==> src/rtl/vga_timing_pkg.sv <==
// ============================================================================
// Module   : vga_timing_pkg
// Brief    : Shared 640x480@60 raster constants and helpers for timing/colour
// Revision : 1.0
// ============================================================================
`default_nettype none

package vga_timing_pkg;

    localparam int COORD_W = 10;

    localparam int VGA_H_VISIBLE = 640;
    localparam int VGA_H_FRONT   = 16;
    localparam int VGA_H_SYNC    = 96;
    localparam int VGA_H_BACK    = 48;
    localparam int VGA_V_VISIBLE = 480;
    localparam int VGA_V_FRONT   = 10;
    localparam int VGA_V_SYNC    = 2;
    localparam int VGA_V_BACK    = 33;

    localparam int VGA_H_TOTAL = VGA_H_VISIBLE + VGA_H_FRONT + VGA_H_SYNC + VGA_H_BACK;
    localparam int VGA_V_TOTAL = VGA_V_VISIBLE + VGA_V_FRONT + VGA_V_SYNC + VGA_V_BACK;

    localparam int VGA_H_SYNC_START = VGA_H_VISIBLE + VGA_H_FRONT;
    localparam int VGA_H_SYNC_END   = VGA_H_SYNC_START + VGA_H_SYNC - 1;
    localparam int VGA_V_SYNC_START = VGA_V_VISIBLE + VGA_V_FRONT;
    localparam int VGA_V_SYNC_END   = VGA_V_SYNC_START + VGA_V_SYNC - 1;

    localparam logic VGA_SYNC_POL   = 1'b0;
    localparam int   VGA_PIPE_DELAY = 1;

    // Signals that travel through the colour-stage latency compensation line.
    typedef struct packed {
        logic hsync;
        logic vsync;
        logic blank;
    } sync_bus_t;

    function automatic logic sync_level(input logic asserted, input logic pol);
        return asserted ? pol : ~pol;
    endfunction

endpackage

`default_nettype wire

==> src/rtl/sync_delay.sv <==
// ============================================================================
// Module   : sync_delay
// Brief    : Clock-enable gated shift register; DEPTH=0 is a plain wire
// Revision : 1.0
// ============================================================================
`default_nettype none

module sync_delay #(
    parameter int               WIDTH     = 3,
    parameter int               DEPTH     = 1,
    parameter logic [WIDTH-1:0] RESET_VAL = '0
) (
    input  logic             clk,
    input  logic             reset,
    input  logic             ce,
    input  logic [WIDTH-1:0] din,
    output logic [WIDTH-1:0] dout
);

    generate
        if (DEPTH == 0) begin : g_bypass
            logic unused_ctrl;
            assign unused_ctrl = ^{clk, reset, ce};
            assign dout        = din;
        end else begin : g_shift
            logic [WIDTH-1:0] stages [DEPTH];

            always_ff @(posedge clk or posedge reset) begin
                if (reset) begin
                    for (int i = 0; i < DEPTH; i++) begin
                        stages[i] <= RESET_VAL;
                    end
                end else if (ce) begin
                    stages[0] <= din;
                    for (int i = 1; i < DEPTH; i++) begin
                        stages[i] <= stages[i-1];
                    end
                end
            end

            assign dout = stages[DEPTH-1];
        end
    endgenerate

endmodule

`default_nettype wire

==> src/rtl/vga_timing.sv <==
// ============================================================================
// Module   : vga_timing
// Brief    : Raster counters, coordinate/sync decode and line/frame pulses
// Revision : 1.0
// ============================================================================
`default_nettype none

module vga_timing
    import vga_timing_pkg::*;
#(
    parameter int   H_VISIBLE  = VGA_H_VISIBLE,
    parameter int   H_FRONT    = VGA_H_FRONT,
    parameter int   H_SYNC     = VGA_H_SYNC,
    parameter int   H_BACK     = VGA_H_BACK,
    parameter int   V_VISIBLE  = VGA_V_VISIBLE,
    parameter int   V_FRONT    = VGA_V_FRONT,
    parameter int   V_SYNC     = VGA_V_SYNC,
    parameter int   V_BACK     = VGA_V_BACK,
    parameter logic SYNC_POL   = VGA_SYNC_POL,
    parameter int   PIPE_DELAY = VGA_PIPE_DELAY
) (
    input  logic               clk,
    input  logic               reset,
    input  logic               ce,
    output logic [COORD_W-1:0] x,
    output logic [COORD_W-1:0] y,
    output logic               active,
    output logic               line_start,
    output logic               frame_start,
    output logic               hsync,
    output logic               vsync,
    output logic               blank
);

    localparam int H_TOTAL      = H_VISIBLE + H_FRONT + H_SYNC + H_BACK;
    localparam int V_TOTAL      = V_VISIBLE + V_FRONT + V_SYNC + V_BACK;
    localparam int H_SYNC_START = H_VISIBLE + H_FRONT;
    localparam int H_SYNC_END   = H_SYNC_START + H_SYNC - 1;
    localparam int V_SYNC_START = V_VISIBLE + V_FRONT;
    localparam int V_SYNC_END   = V_SYNC_START + V_SYNC - 1;

    generate
        if (H_TOTAL > (1 << COORD_W)) begin : g_h_total_check
            $error("vga_timing: H_TOTAL does not fit the 10-bit horizontal counter");
        end
        if (V_TOTAL > (1 << COORD_W)) begin : g_v_total_check
            $error("vga_timing: V_TOTAL does not fit the 10-bit vertical counter");
        end
        if ((PIPE_DELAY < 0) || (PIPE_DELAY > 7)) begin : g_pipe_check
            $error("vga_timing: PIPE_DELAY must be within 0..7");
        end
    endgenerate

    localparam logic [COORD_W-1:0] ONE    = COORD_W'(1);
    localparam logic [COORD_W-1:0] H_LAST = COORD_W'(H_TOTAL - 1);
    localparam logic [COORD_W-1:0] V_LAST = COORD_W'(V_TOTAL - 1);
    localparam logic [COORD_W-1:0] H_VIS  = COORD_W'(H_VISIBLE);
    localparam logic [COORD_W-1:0] V_VIS  = COORD_W'(V_VISIBLE);
    localparam logic [COORD_W-1:0] H_SS   = COORD_W'(H_SYNC_START);
    localparam logic [COORD_W-1:0] H_SE   = COORD_W'(H_SYNC_END);
    localparam logic [COORD_W-1:0] V_SS   = COORD_W'(V_SYNC_START);
    localparam logic [COORD_W-1:0] V_SE   = COORD_W'(V_SYNC_END);

    logic [COORD_W-1:0] hcnt;
    logic [COORD_W-1:0] vcnt;
    logic [COORD_W-1:0] hcnt_next;
    logic [COORD_W-1:0] vcnt_next;
    logic               h_wrap;
    logic               v_wrap;
    logic               h_vis_next;
    logic               v_vis_next;
    logic               hsync_next;
    logic               vsync_next;
    logic               hsync_raw;
    logic               vsync_raw;
    sync_bus_t          sync_raw;
    sync_bus_t          sync_out;

    // Everything registered is decoded from the post-edge counter values so
    // x/y/active line up with hcnt/vcnt with no skew.
    always_comb begin
        h_wrap    = (hcnt == H_LAST);
        v_wrap    = h_wrap && (vcnt == V_LAST);
        hcnt_next = h_wrap ? '0 : hcnt + ONE;
        vcnt_next = vcnt;
        if (v_wrap) begin
            vcnt_next = '0;
        end else if (h_wrap) begin
            vcnt_next = vcnt + ONE;
        end
        h_vis_next = (hcnt_next < H_VIS);
        v_vis_next = (vcnt_next < V_VIS);
        hsync_next = sync_level((hcnt_next >= H_SS) && (hcnt_next <= H_SE), SYNC_POL);
        vsync_next = sync_level((vcnt_next >= V_SS) && (vcnt_next <= V_SE), SYNC_POL);
    end

    always_ff @(posedge clk or posedge reset) begin
        if (reset) begin
            hcnt        <= '0;
            vcnt        <= '0;
            x           <= '0;
            y           <= '0;
            active      <= 1'b1;
            line_start  <= 1'b0;
            frame_start <= 1'b0;
            hsync_raw   <= ~SYNC_POL;
            vsync_raw   <= ~SYNC_POL;
        end else if (ce) begin
            hcnt        <= hcnt_next;
            vcnt        <= vcnt_next;
            x           <= h_vis_next ? hcnt_next : '0;
            y           <= v_vis_next ? vcnt_next : '0;
            active      <= h_vis_next && v_vis_next;
            line_start  <= h_wrap;
            frame_start <= v_wrap;
            hsync_raw   <= hsync_next;
            vsync_raw   <= vsync_next;
        end
    end

    // Syncs and blank are retimed to match the colour stage's pixel latency.
    assign sync_raw = '{hsync: hsync_raw, vsync: vsync_raw, blank: ~active};

    sync_delay #(
        .WIDTH     (3),
        .DEPTH     (PIPE_DELAY),
        .RESET_VAL ({~SYNC_POL, ~SYNC_POL, 1'b1})
    ) u_sync_delay (
        .clk   (clk),
        .reset (reset),
        .ce    (ce),
        .din   (sync_raw),
        .dout  (sync_out)
    );

    assign hsync = sync_out.hsync;
    assign vsync = sync_out.vsync;
    assign blank = sync_out.blank;

endmodule

`default_nettype wire
==> config.mk <==
export PLATFORM = ihp-sg13g2
export DESIGN_NAME = vga_timing
export DESIGN_NICKNAME = d
export VERILOG_FILES = /design/src/rtl/vga_timing_pkg.sv /design/src/rtl/sync_delay.sv /design/src/rtl/vga_timing.sv
export SDC_FILE = /design/constraint.sdc
export NUM_CORES = 1
export LEC_CHECK = 0
export BUFFER_PORTS_ARGS = -buffer_cell sg13g2_buf_4
export CAP_MARGIN = 30
export CORE_MARGIN = 20
export CORE_UTILIZATION = 40
export CTS_BUF_LIST = sg13g2_buf_2 sg13g2_buf_4 sg13g2_buf_8
export DETAILED_ROUTE_END_ITERATION = 16
export HOLD_SLACK_MARGIN = 0.12
export PLACE_DENSITY_LB_ADDON = 0.3
export SETUP_SLACK_MARGIN = 0.2
export SLEW_MARGIN = 0
export SYNTH_ARGS = -nofsm -noshare
export SYNTH_HDL_FRONTEND = slang
export SYNTH_SLANG_ARGS = --single-unit
export TNS_END_PERCENT = 20
==> constraint.sdc <==
create_clock -name clk -period 3.01 [get_ports clk]
set_input_delay 0.1505 -clock clk [delete_from_list [all_inputs] [get_ports clk]]
set_output_delay 0.1505 -clock clk [all_outputs]
set_load 0.01 [all_outputs]
== Word-level counts from Yosys, hierarchy flattened ==
Cells that the tools add are included.

* Reduce and logical (&&, ||, !) cells: 4
* $lt $le $gt $ge: 6
* Eq/ne operators: 2
* Add/subtract/negate cells: 2
* Multiplexer cells: 7
* Bitwise logic cells: 1

{| class="wikitable"
|+ Operators with widths
! kind !! number
|-
| $mux W10 || 5
|-
| $add A10 B1 Y10 const B || 2
|-
| $eq A10 B10 Y1 const B || 2
|-
| $ge A10 B10 Y1 const B || 1
|-
| $ge A10 B9 Y1 const B || 1
|-
| $le A10 B10 Y1 const B || 1
|-
| $le A10 B9 Y1 const B || 1
|-
| $lt A10 B10 Y1 const B || 1
|-
| $lt A10 B9 Y1 const B || 1
|-
| $logic_and A1 B1 Y1 || 4
|-
| $mux W1 || 2
|-
| $not A1 Y1 || 1
|}

* Logic and storage cells: 32
* Output and inout bits: 26
* Register bits after elaboration: 48
* Bits of input ports: 3

== Depth between registers and ports, before layout ==
Gate-level depths: netlist of the first run.

* Depth in word-level cells: 6
* Mapped depth: 8
* Mapped depth without buffers: 6

== Hierarchy ==
A second synthesis of the first run with hierarchy kept.

* Cell total of the unflattened synthesis: 290
* Area total of the unflattened synthesis: 4,713.7 µm²

{| class="wikitable"
|+ By module, submodules not included
! module !! seq. area each (µm²) !! cells an instance !! area an instance (µm²) !! times used
|-
| vga_timing || 2,155.5 || 277 || 4,492.4 || 1
|-
| sync_delay || 147.0 || 13 || 221.4 || 1
|}

== Worst setup path before layout of the first run ==
OpenSTA, ideal clock, no wires.

* Path type: register to register
* From: register hcnt[1]
* To: register y[4]
* Cell stages (with the launch flop): 7
* Library setup time: 0.139 ns
* Setup slack: 1.466 ns
* Arrival: 1.405 ns
* Data required time: 2.871 ns
* Period minus slack after synthesis: 1.544 ns
* Buffers on the path: 0
* Cells stage by stage: dfrbpq_1 > nand4_1 > nor2_2 > nand3_1 > a221oi_1 > nor3_1 > nor4_1

* Longest elaborated chain between the ends: 5
* Elaborated cells between the ends (all ways): 6
* Those cells by class: order compare (1); eq/ne (1); mux (3); reduce/logical (1)

{| class="wikitable"
|+ RTL lines
! item !! RTL line !! source
|-
| from (decl) || vga_timing.sv:64 || <nowiki>logic [COORD_W-1:0] hcnt;</nowiki>
|-
| from (signal assigned) || vga_timing.sv:109 || <nowiki>hcnt <= hcnt_next;</nowiki>
|-
| $eq A10 B10 Y1 * || vga_timing.sv:82 || <nowiki>h_wrap = (hcnt == H_LAST);</nowiki>
|-
| $mux W10 or $logic_and A1 B1 Y1 (tied branches) || vga_timing.sv:88, vga_timing.sv:83 ||
|-
| $mux W10 * || vga_timing.sv:86 || <nowiki>if (v_wrap) begin</nowiki>
|-
| $lt A10 B9 Y1 || vga_timing.sv:92 || <nowiki>v_vis_next = (vcnt_next < V_VIS);</nowiki>
|-
| $mux W10 * || vga_timing.sv:112 || <nowiki>y <= v_vis_next ? vcnt_next : '0;</nowiki>
|-
| to (signal assigned) || vga_timing.sv:112 ||
|-
| to (decl) || vga_timing.sv:26 || <nowiki>output logic [COORD_W-1:0] y,</nowiki>
|}

Mark *: on every way between the ends. The rest lies on a longest branch, timed or not.
A chain may end at the register's enable or synchronous reset.

== Final worst setup path of the first run ==
Same ends and word-level chain as after synthesis.

==> results of run 1 <==
-- cells by family (layout without fill, tap and decap cells) --
kind of cell	count (synthesis)	count (layout)	share of synthesized area
other	1	1	0.001647
xor gates and xnor gates	28	28	0.09222
DFF	47	47	0.5224
AOI/OAI and AO/OA	44	44	0.09797
muxes	3	3	0.01235
buffers and inverters	41	84	0.06093
and+or+nand+nor	104	104	0.2124
-- layer usage --
metal,part of all wire,track usage,vias up
Metal5,0,0,-
Metal4,0.011,0,0
Metal3,0.47,0.08171,10
Metal2,0.52,0.1221,845
Metal1,-,-,1020
-- state kept, by name, indices dropped and copies added (netlist names) --
register	count
hcnt	10
vcnt	10
x	10
y	9
u_sync_delay.dout	3
active	1
frame_start	1
hsync_raw	1
line_start	1
vsync_raw	1
-- critical path: stages, from the launching register on --
cell and delay, ns:
dfrbpq_1 0.26, nand4_1 0.33, nor2_2 0.25, nand3_1 0.24, a221oi_1 0.34, nor3_1 0.15
nor4_1 0.15
-- cell usage in the layout (no fill, tap or decap) --
| cell type | Yosys | layout |
|---|---|---|
| a21o_1 | 4 | 4 |
| a21oi_1 | 6 | 6 |
| a221oi_1 | 3 | 3 |
| a22oi_1 | 1 | 1 |
| and2_1 | 4 | 4 |
| and3_1 | 3 | 3 |
| and4_1 | 2 | 2 |
| buf_1 | 15 | 21 |
| buf_4 | 0 | 36 |
| dfrbpq_1 | 47 | 47 |
| dlygate4sd3_1 | 0 | 1 |
| inv_1 | 25 | 26 |
| mux2_1 | 3 | 3 |
| nand2_1 | 27 | 27 |
| nand2b_1 | 3 | 3 |
| nand3_1 | 23 | 23 |
| nand3b_1 | 2 | 2 |
| nand4_1 | 4 | 4 |
| nor2_1 | 12 | 12 |
| nor2_2 | 1 | 1 |
| nor2b_1 | 4 | 4 |
| nor3_1 | 7 | 7 |
| nor3_2 | 1 | 1 |
| nor4_1 | 10 | 10 |
| o21ai_1 | 30 | 30 |
| or2_1 | 1 | 1 |
| tielo | 1 | 1 |
| xnor2_1 | 20 | 20 |
| xor2_1 | 8 | 8 |
-- cell type report --
type / count / area (µm²) / area share
Multi-Input combinational cell: 179 / 1829 / 0.3679
Tie cell: 1 / 7.258 / 0.001460
Clock buffer: 9 / 130.6 / 0.02628
Sequential cell: 47 / 2302 / 0.4631
Timing Repair Buffer: 49 / 560.7 / 0.1128
Inverter: 25 / 136.1 / 0.02737
Clock inverter: 1 / 5.443 / 0.001095
-- path summary, 6_finish.rpt --
check / from / endpoint / slack (ns)
min reg2reg: vsync_raw / u_sync_delay.dout[1] / 0.29
max: hcnt[1] / y[4] / 1.15
max in group asynchronous: reset / vcnt[9] / 2.26
min in group clk: vsync_raw / u_sync_delay.dout[1] / 0.29
min: reset / vsync_raw / 0.20
max reg2reg: hcnt[1] / y[4] / 1.15
-- metrics by stage --
stage	area, µm²	power (W)
after floorplan	4407	0.001244
after global placement	4819	0.001352
after detailed placement	4819	0.001358
after CTS	4971	0.001601
after global routing	4971	0.001659
final	4971	0.001584
-- Yosys cell counts --
cell type | count | area [µm²]
nor3_2 | 1 | 16.33
xor2_1 | 8 | 116.1
or2_1 | 1 | 9.072
nand2_1 | 27 | 196.0
dfrbpq_1 | 47 | 2302
tielo | 1 | 7.258
nor2b_1 | 4 | 36.29
buf_1 | 15 | 108.9
a22oi_1 | 1 | 10.85
nand3b_1 | 2 | 25.40
nand4_1 | 4 | 43.55
a21oi_1 | 6 | 54.43
buf_8 | 1 | 23.59
and3_1 | 3 | 38.10
xnor2_1 | 20 | 290.3
nor4_1 | 10 | 108.9
nor2_1 | 12 | 87.09
nor3_1 | 7 | 63.50
a221oi_1 | 3 | 43.55
a21o_1 | 4 | 50.80
nand2b_1 | 3 | 27.22
nand3_1 | 23 | 208.7
and2_1 | 4 | 36.29
o21ai_1 | 30 | 272.2
inv_1 | 25 | 136.1
and4_1 | 2 | 29.03
nor2_2 | 1 | 10.89
mux2_1 | 3 | 54.43
-- where the power goes --
group	switching (W)	total [W]	internal, W
logic	0.000142	0.000284	0.000142
registers	0.0000633	0.00106	0.000993
clock network	0.000132	0.000243	0.000111
total	0.000337	0.00158	0.00125
-- repair_timing --
item                                   in CTS  in global routing
hold buffers                                1                  0
setup buffers                               0                  0
endpoints found under the hold margin       1                  0
==> reports/metrics.yaml, run 1 <==
synth.distinct_cells: 28
antenna_cells: 0
startpoint_type: "flip-flop"
fill_cells: 653
start_util: 0.4127
fp.dieH_um: 145.0
ir_drop_mv: 3.148
cts-root-buf: "buf_4"
min_period_over_period: 0.6184
portBuffers: 27
tightestPinTransition_ns: 0.4899
end_kind: "flip-flop"
drive_gt1_frac: 0.1222
dieArea_mm2: 0.02101
rsz0062_at_grt: "no"
ff2ff_path_depth: 6
syn-num-nets: 271
first_iter_violations: 76
postRouteAntennaNets: 0
worst_ep_arrival_time_ns: 1.95
cap_violations: 0
overflow: 0
fmax_mhz: 537.3
timing.setup.tns_ns: 0
antenna_found_initial: 0
rows: 27
gp_congestion: 0.4995
drt-metal2-wl_mm: 3.811
cts.htree.levels: 3
first_pass_iters: 4
fin_nets: 315
vias: 1875
fin_util: 0.4655
grt_pass1_vias: 1998
viasPerCell: 6.029
stdcell_count: 311
clock-skew-final_ns: 0.004758
syn_avg_cell_area_um2: 16.44
wl_metal3_mm: 3.413
dp_hpwl_mm: 5.658
finalSetupViolations: 0
wl_mm: 7.305
clkTransAtPathRegs_ns: 0.05
relSlewSlack: 0.8046
clockBufferDepth: 2
io_pins: 29
numCtsBuffers: 9
whs_ns: 0.2007
p_leak_nw: 376.3
cts.repair.resized: 0
cts_tree: "done"
wl_metal4_um: 81
syn-instance-count: 268
avgRoutedWirePerCell_um: 23.49
synth_seq_cells: 47
status: "finished, final reports clean"
pwr_density_cell_mw_per_mm2: 318.6
ys_seq_area_frac: 0.5224
hold_viol_final: 0
cts.sinks: 47
grt.total_usage: 0.04979
dp_cells: 300
worstSetupPathType: "flip-flop to flip-flop"
taps: 0
pre_cts_ws_ns: 1.165
drcViolationCount: 0
hold_path.class: "primary input to async pin"
core_area_mm2: 0.01068
layout_setup_ws_ns: 1.149
clk_latency_ns: 0.23
report.final.slew_viol_count: 0
syn2layout_area_growth_pct: 12.80
fanout_violations: 0
crit_fanout: 7
grt_pass1_wl_mm: 11.85
die_x_um: 145.0
cp_data_required_time_ns: 3.10
grt_max_degree: 9
ys_warn_count: 1
syn_area_mm2: 0.004407
post-route-min-period_ns: 1.861
(Power assumes the default switching activity.)
==> run 2, diff against run 1 <==
==> constraint.sdc (replaced) <==
create_clock -name clk -period 1.5 [get_ports clk]
set_input_delay 0.075 -clock clk [delete_from_list [all_inputs] [get_ports clk]]
set_output_delay 0.075 -clock clk [all_outputs]
set_load 0.01 [all_outputs]
==> run 2 against run 1 <==
Effect of this change: cell area rose by 8.8%; die area unchanged; total power grew 110%; routed wire length up 9.0%; global-route usage grew 0.27 points; non-clock buffer count is 44 higher.
==> reports/metrics.yaml, run 2 (synthesis results as in run 1) <==
status: "finished, final reports clean"  # unchanged
cts_tree: "done"  # unchanged
cts.htree.levels: 3  # unchanged
final_cell_mix: "58 x buf_1, 40 x buf_4, 38 x dfrbpq_1, 30 x o21ai_1, 26 x nand2_1"  # was 47 x dfrbpq_1, 36 x buf_4, 30 x o21ai_1, 27 x nand2_1, 26 x inv_1
first_iter_violations: 131  # was 76
pwr-share-clk: 0.150  # was 0.153
worstSetupPathType: "flip-flop to flip-flop"  # unchanged
wl_mm: 7.962  # was 7.305 mm
whs_ns: 0.2048  # was 0.2007 ns
mostFrequentLayoutCell: "buf_1"  # was dfrbpq_1
cp_slowest_cell: "dfrbpq_2"  # was a221oi_1
grt_pass1_vias: 2122  # was 1998
clk_latency_ns: 0.24  # was 0.23 ns
avgRoutedWirePerCell_um: 22.43  # was 23.49 µm
grt_max_degree: 9  # unchanged
clockBufferDepth: 2  # unchanged
reg_top3: "hcnt: 10 flops, vcnt: 10 flops, x: 10 flops"  # unchanged
finalSetupViolations: 0  # unchanged
dieArea_mm2: 0.02101  # unchanged
viasPerCell: 5.938  # was 6.029
seqPwrFrac: 0.649  # was 0.667
min_period_over_period: 0.8687  # was 0.6184
antenna_cells: 0  # unchanged
syn2layout_area_growth_pct: 22.77  # was 12.80%
stdcell_count: 355  # was 311
cp_data_required_time_ns: 1.62  # was 3.10 ns
end_kind: "flip-flop"  # unchanged
first_pass_iters: 4  # unchanged
post-route-min-period_ns: 1.303  # was 1.861 ns
rsz0062_at_grt: "yes"  # was no
vias: 2108  # was 1875
overflow: 0  # unchanged
cp_top_family: "simple AND/OR/NAND/NOR gates"  # unchanged
die_x_um: 145.0  # unchanged
fin_util: 0.5066  # was 0.4655
dp_cells: 325  # was 300
hold_path.class: "primary input to async pin"  # unchanged
fill_cells: 625  # was 653
tightestPinTransition_ns: 0.2309  # was 0.4899 ns
cts.sinks: 47  # unchanged
grt.total_usage: 0.05244  # was 0.04979
drcViolationCount: 0  # unchanged
pre_cts_ws_ns: 0.03499  # was 1.165 ns
worst_ep_arrival_time_ns: 1.42  # was 1.95 ns
grt_pass1_wl_mm: 12.58  # was 11.85 mm
portBuffers: 27  # unchanged
fin_total_pwr_w: 0.003262  # was 0.001584 W
report.final.slew_viol_count: 0  # unchanged
hold_viol_final: 0  # unchanged
startpoint_type: "flip-flop"  # unchanged
core_area_mm2: 0.01068  # unchanged
cts-root-buf: "buf_4"  # unchanged
internal-power_w: 0.002559  # was 0.001246 W
clock-skew-final_ns: 0.006843  # was 0.004758 ns
taps: 0  # unchanged
layout_setup_ws_ns: 0.1970  # was 1.149 ns
start_util: 0.4127  # unchanged
dp_hpwl_mm: 5.850  # was 5.658 mm
io_pins: 29  # unchanged
crit_fanout: 5  # was 7
cap_violations: 0  # unchanged
drive_gt1_frac: 0.1831  # was 0.1222
postRouteAntennaNets: 0  # unchanged
power.switching_w: 0.0007023  # was 0.0003372 W
p_leak_nw: 356.1  # was 376.3 nW
fp.dieH_um: 145.0  # unchanged
relSlewSlack: 0.9079  # was 0.8046
power_frac_comb: 0.200  # was 0.179
rows: 27  # unchanged
clkTransAtPathRegs_ns: 0.05  # about the same
switching_share: 0.2153  # was 0.2129
numCtsBuffers: 9  # unchanged
ir_drop_mv: 7.502  # was 3.148 mV
gp_congestion: 0.4958  # was 0.4995
cpPeakStageDelay_ns: 0.22  # was 0.34 ns
fanout_violations: 0  # unchanged
crit_buf_inv: 1  # was 0
pwr_density_cell_mw_per_mm2: 602.8  # was 318.6 mW/mm²
fmax_mhz: 767.5  # was 537.3 MHz
antenna_found_initial: 0  # unchanged
crit_chain: "and2_2 > and4_1 > nand3_1 > a221oi_1 > buf_2 > o21ai_1 > mux2_1"  # was nand4_1 > nor2_2 > nand3_1 > a221oi_1 > nor3_1 > nor4_1
fin_nets: 359  # was 315
==> run 2: cell count changes in the layout (fill, tap and decap cells not counted), sizes merged <==
cell / previous run / this run
buf: 57 / 101
==> run 2: cell type report <==
cell class	count	area, µm²	area share
flip-flops and latches	47	2319	0.4286
clock inverters	1	5.443	0.001006
repair buffers	93	914.5	0.1690
inverters	25	137.9	0.02549
clock buffers	9	130.6	0.02414
tie cells	1	7.258	0.001341
multi-input cells	179	1896	0.3504
==> run 2: path summary, 6_finish.rpt <==
check / endpoint / slack (ns) / depth (start not counted) / start
max: active / 0.20 / 7 / vcnt[2]
min: vcnt[3] / 0.20 / 2 / reset
max reg2reg: active / 0.20 / 7 / vcnt[2]
min reg2reg: u_sync_delay.dout[1] / 0.29 / 2 / vsync_raw
max in group asynchronous: x[6] / 0.87 / 4 / reset
min in group clk: u_sync_delay.dout[1] / 0.29 / 2 / vsync_raw
==> run 2: per-stage QoR <==
| stage | TNS [ns] | cell area, µm² |
|---|---|---|
| after floorplan | -0.02085 | 4411 |
| after global placement | 0 | 5015 |
| after detailed placement | 0 | 5015 |
| after CTS | 0 | 5278 |
| after global routing | 0 | 5411 |
| final | 0 | 5411 |
==> run 2: layer usage <==
metal	wire length, µm	vias to the layer above	part of all wire	GRT usage
Metal3	3673	42	0.46	0.08864
Metal4	168	0	0.021	0
Metal2	4120	949	0.52	0.1251
Metal1	-	1117	-	-
Metal5	0	-	0	0
==> run 2: worst register-to-register path, delay by kind of cell, from the launching register on <==
kind,cells,stage delay (ns)
muxes,1,0.11
AOI/OAI and AO/OA,2,0.28
buffers and inverters,1,0.15
DFF,1,0.22
and+or+nand+nor,3,0.42
==> run 2: timing repair <==
action | 4_1_cts | 5_1_grt
hold buffers | 1 | 0
pin swaps | 4 | 9
setup buffers | 6 | 13
gates resized for setup | 7 | 15
endpoints found under the hold margin | 3 | 0
endpoints found under the setup margin | 29 | 25
==> run 2: power groups by stage <==
stage,clock network [W],registers (W),logic (W)
3_5_place_dp,0,0.00212,0.000612
3_3_place_gp,0,0.00212,0.000602
6_report,0.000490,0.00212,0.000653
5_1_grt,0.000545,0.00214,0.000726
4_1_cts,0.000503,0.00211,0.000629
2_1_floorplan,0,0.00213,0.000370
==> run 3, diff against run 2 <==
--- a/config.mk
+++ b/config.mk
@@ -5,6 +5,7 @@
 export SDC_FILE = /design/constraint.sdc
 export NUM_CORES = 1
 export LEC_CHECK = 0
+export ABC_AREA = 1
 export BUFFER_PORTS_ARGS = -buffer_cell sg13g2_buf_4
 export CAP_MARGIN = 30
 export CORE_MARGIN = 20
==> run 3 against run 2 <==
Effect of this change: clock skew is essentially flat; core utilization grew 1.4 points; hold slack lost 0.043 ns; sequential power shrank 2%; non-clock buffer count shrank 8; critical path type unchanged; largest power group unchanged; maximum frequency shrank 10%; largest cell class unchanged.
==> reports/metrics.yaml, run 3 <==
hold_viol_final: 0  # unchanged
first_pass_iters: 4  # unchanged
clkTransAtPathRegs_ns: 0.05  # about the same
clockBufferDepth: 2  # unchanged
dieArea_mm2: 0.01995  # was 0.02101 mm²
end_kind: "flip-flop"  # unchanged
mostFrequentLayoutCell: "nand2_1"  # was buf_1
portBuffers: 27  # unchanged
first_iter_violations: 55  # was 131
worstSetupPathType: "flip-flop to flip-flop"  # unchanged
rrSetupSlack_ns: 0.05  # was 0.20 ns
antenna_cells: 0  # unchanged
avgRoutedWirePerCell_um: 20.55  # was 22.43 µm
p_leak_nw: 323.6  # was 356.1 nW
drcViolationCount: 0  # unchanged
worst_ep_arrival_time_ns: 1.56  # was 1.42 ns
syn_area_mm2: 0.004101  # was 0.004407 mm²
antenna_found_initial: 0  # unchanged
start_util: 0.4139  # was 0.4127
synth_top_area_share: 0.5615  # was 0.5224
die_x_um: 141.3  # was 145.0 µm
syn2layout_area_growth_pct: 25.84  # was 22.77%
tightestPinTransition_ns: 0.2314  # was 0.2309 ns
post-route-min-period_ns: 1.452  # was 1.303 ns
grt_pass1_vias: 2003  # was 2122
syn-instance-count: 262  # was 268
rows: 26  # was 27
core_area_mm2: 0.009907  # was 0.01068 mm²
min_period_over_period: 0.9679  # was 0.8687
drive_gt1_frac: 0.2330  # was 0.1831
timing.setup.tns_ns: 0  # unchanged
final_cell_mix: "54 x nand2_1, 47 x buf_1, 44 x dfrbpq_1, 38 x buf_4, 29 x inv_1"  # was 58 x buf_1, 40 x buf_4, 38 x dfrbpq_1, 30 x o21ai_1, 26 x nand2_1
overflow: 0  # unchanged
numCtsBuffers: 9  # unchanged
syn-num-nets: 265  # was 271
fin_total_pwr_w: 0.003240  # was 0.003262 W
critPathLaunch: "hcnt[2]"  # was vcnt[2]
cts.htree.levels: 3  # unchanged
fp.dieH_um: 141.3  # was 145.0 µm
rsz0062_at_grt: "yes"  # unchanged
vias: 1959  # was 2108
cp_data_required_time_ns: 1.61  # was 1.62 ns
postRouteAntennaNets: 0  # unchanged
fin_nets: 350  # was 359
fill_cells: 579  # was 625
clock-skew-final_ns: 0.006908  # was 0.006843 ns
grt_pass1_wl_mm: 11.93  # was 12.58 mm
stdcell_count: 352  # was 355
synth.distinct_cells: 24  # was 28
ir_drop_mv: 4.246  # was 7.502 mV
r2r-start: "hcnt[2]"  # was vcnt[2]
muxShareOfSynthArea: 0  # was 0.01235
dp_cells: 314  # was 325
fin_util: 0.5209  # was 0.5066
synth_xor_area_frac: 0.02124  # was 0.09222
cts.sinks: 47  # unchanged
viasPerCell: 5.565  # was 5.938
multi_input_area_mm2: 0.001593  # was 0.001896 mm²
pwr_density_cell_mw_per_mm2: 627.9  # was 602.8 mW/mm²
clk_latency_ns: 0.24  # about the same
relSlewSlack: 0.9077  # was 0.9079
cts_tree: "done"  # unchanged
status: "finished, final reports clean"  # unchanged
fanout_violations: 0  # unchanged
reg_top3: "hcnt: 10 flops, vcnt: 10 flops, x: 10 flops"  # unchanged
dp_hpwl_mm: 5.318  # was 5.850 mm
ys_seq_area_frac: 0.5615  # was 0.5224
synth_common_cells: "62 x nand2_1, 47 x dfrbpq_1, 32 x inv_1"  # was 47 x dfrbpq_1, 30 x o21ai_1, 27 x nand2_1
synth_compound_area_frac: 0.09469  # was 0.09797
regArea_mm2: 0.002308  # was 0.002319 mm²
grt.total_usage: 0.05354  # was 0.05244
wl_mm: 7.232  # was 7.962 mm
io_pins: 29  # unchanged
synth_seq_cells: 47  # unchanged
taps: 0  # unchanged
gp_congestion: 0.4766  # was 0.4958
finalSetupViolations: 0  # unchanged
startpoint_type: "flip-flop"  # unchanged
synth-simple-area-share: 0.2553  # was 0.2124
ys_warn_count: 1  # unchanged
cts-root-buf: "buf_4"  # unchanged
fmax_mhz: 688.8  # was 767.5 MHz
synthMostInstantiatedCell: "nand2_1"  # was dfrbpq_1
crit_fanout: 7  # was 5
hold_path.class: "primary input to async pin"  # unchanged
synth_comb_area_leader: "simple AND/OR/NAND/NOR gates"  # unchanged
grt_max_degree: 9  # unchanged
ys.flop_type: "dfrbpq_1"  # unchanged
synth_top_area_cell: "dfrbpq_1"  # unchanged
synth.top_cells.by_area: "dfrbpq_1 56%, nand2_1 11%, o21ai_1 5.8%"  # was dfrbpq_1 52%, xnor2_1 6.6%, o21ai_1 6.2%
cap_violations: 0  # unchanged
report.final.slew_viol_count: 0  # unchanged
syn_avg_cell_area_um2: 15.65  # was 16.44 µm²
==> run 3: logic make-up after synthesis <==
family,Yosys count
AO/OA/AOI/OAI,40
XOR/XNOR,6
buffers and inverters,43
flip-flops,47
other,1
AND/OR/NAND/NOR,125
==> run 3: layout make-up <==
class                      count  area share
inverter                      32     0.03516
tie                            1    0.001406
clock inverter                 1    0.001055
timing repair buffer          85      0.1705
clock buffer                  15     0.03587
multi-input combinational    171      0.3087
sequential                    47      0.4473
==> run 3: worst paths after layout <==
path	depth (start not counted)	end
max	12	active
min	2	x[5]
max reg2reg	12	active
min reg2reg	1	u_sync_delay.dout[0]
max in group asynchronous	4	vsync_raw
min in group clk	1	u_sync_delay.dout[0]
==> run 3: timing repair <==
item | 4_1_cts | 5_1_grt
pin swaps | 11 | 5
endpoints found under the setup margin | 25 | 34
endpoints found under the hold margin | 2 | 0
setup buffers | 19 | 2
hold buffers | 1 | 0
gates resized for setup | 12 | 19
==> run 3: worst max-delay path: stages, from the launching register on <==
cell and delay (ns):
dfrbpq_1 0.19, inv_2 0.04, nor3_2 0.10, buf_2 0.10, nand4_1 0.16, nor3_2 0.14, nand4_1 0.15, nand2_1 0.08
nand3_1 0.14, buf_8 0.13, nand2_2 0.03, nor2b_1 0.03, nor2b_1 0.05
==> run 3: per-layer routing <==
| layer | track usage | wire, µm | vias to the layer above |
|---|---|---|---|
| Metal1 | - | - | 1059 |
| Metal2 | 0.1286 | 3834 | 872 |
| Metal3 | 0.09008 | 3254 | 28 |
| Metal4 | 0 | 143 | 0 |
| Metal5 | 0 | 0 | - |
==> run 3: metrics by stage <==
stage | setup WS (ns) | area, µm² | hold slack, ns
after floorplan | 0.06375 | 4102 | 0.1892
after global placement | 0.05543 | 4681 | 0.2555
after detailed placement | -0.1031 | 4688 | 0.2557
after CTS | 0.01701 | 5088 | 0.1629
after global routing | -0.08157 | 5160 | 0.1648
final | 0.04821 | 5160 | 0.1621
==> run 3: report_power, final <==
part	total [W]	switching (W)	internal [W]
logic	0.000578	0.000304	0.000274
clock network	0.000585	0.000286	0.000299
registers	0.00208	0.0000818	0.00200
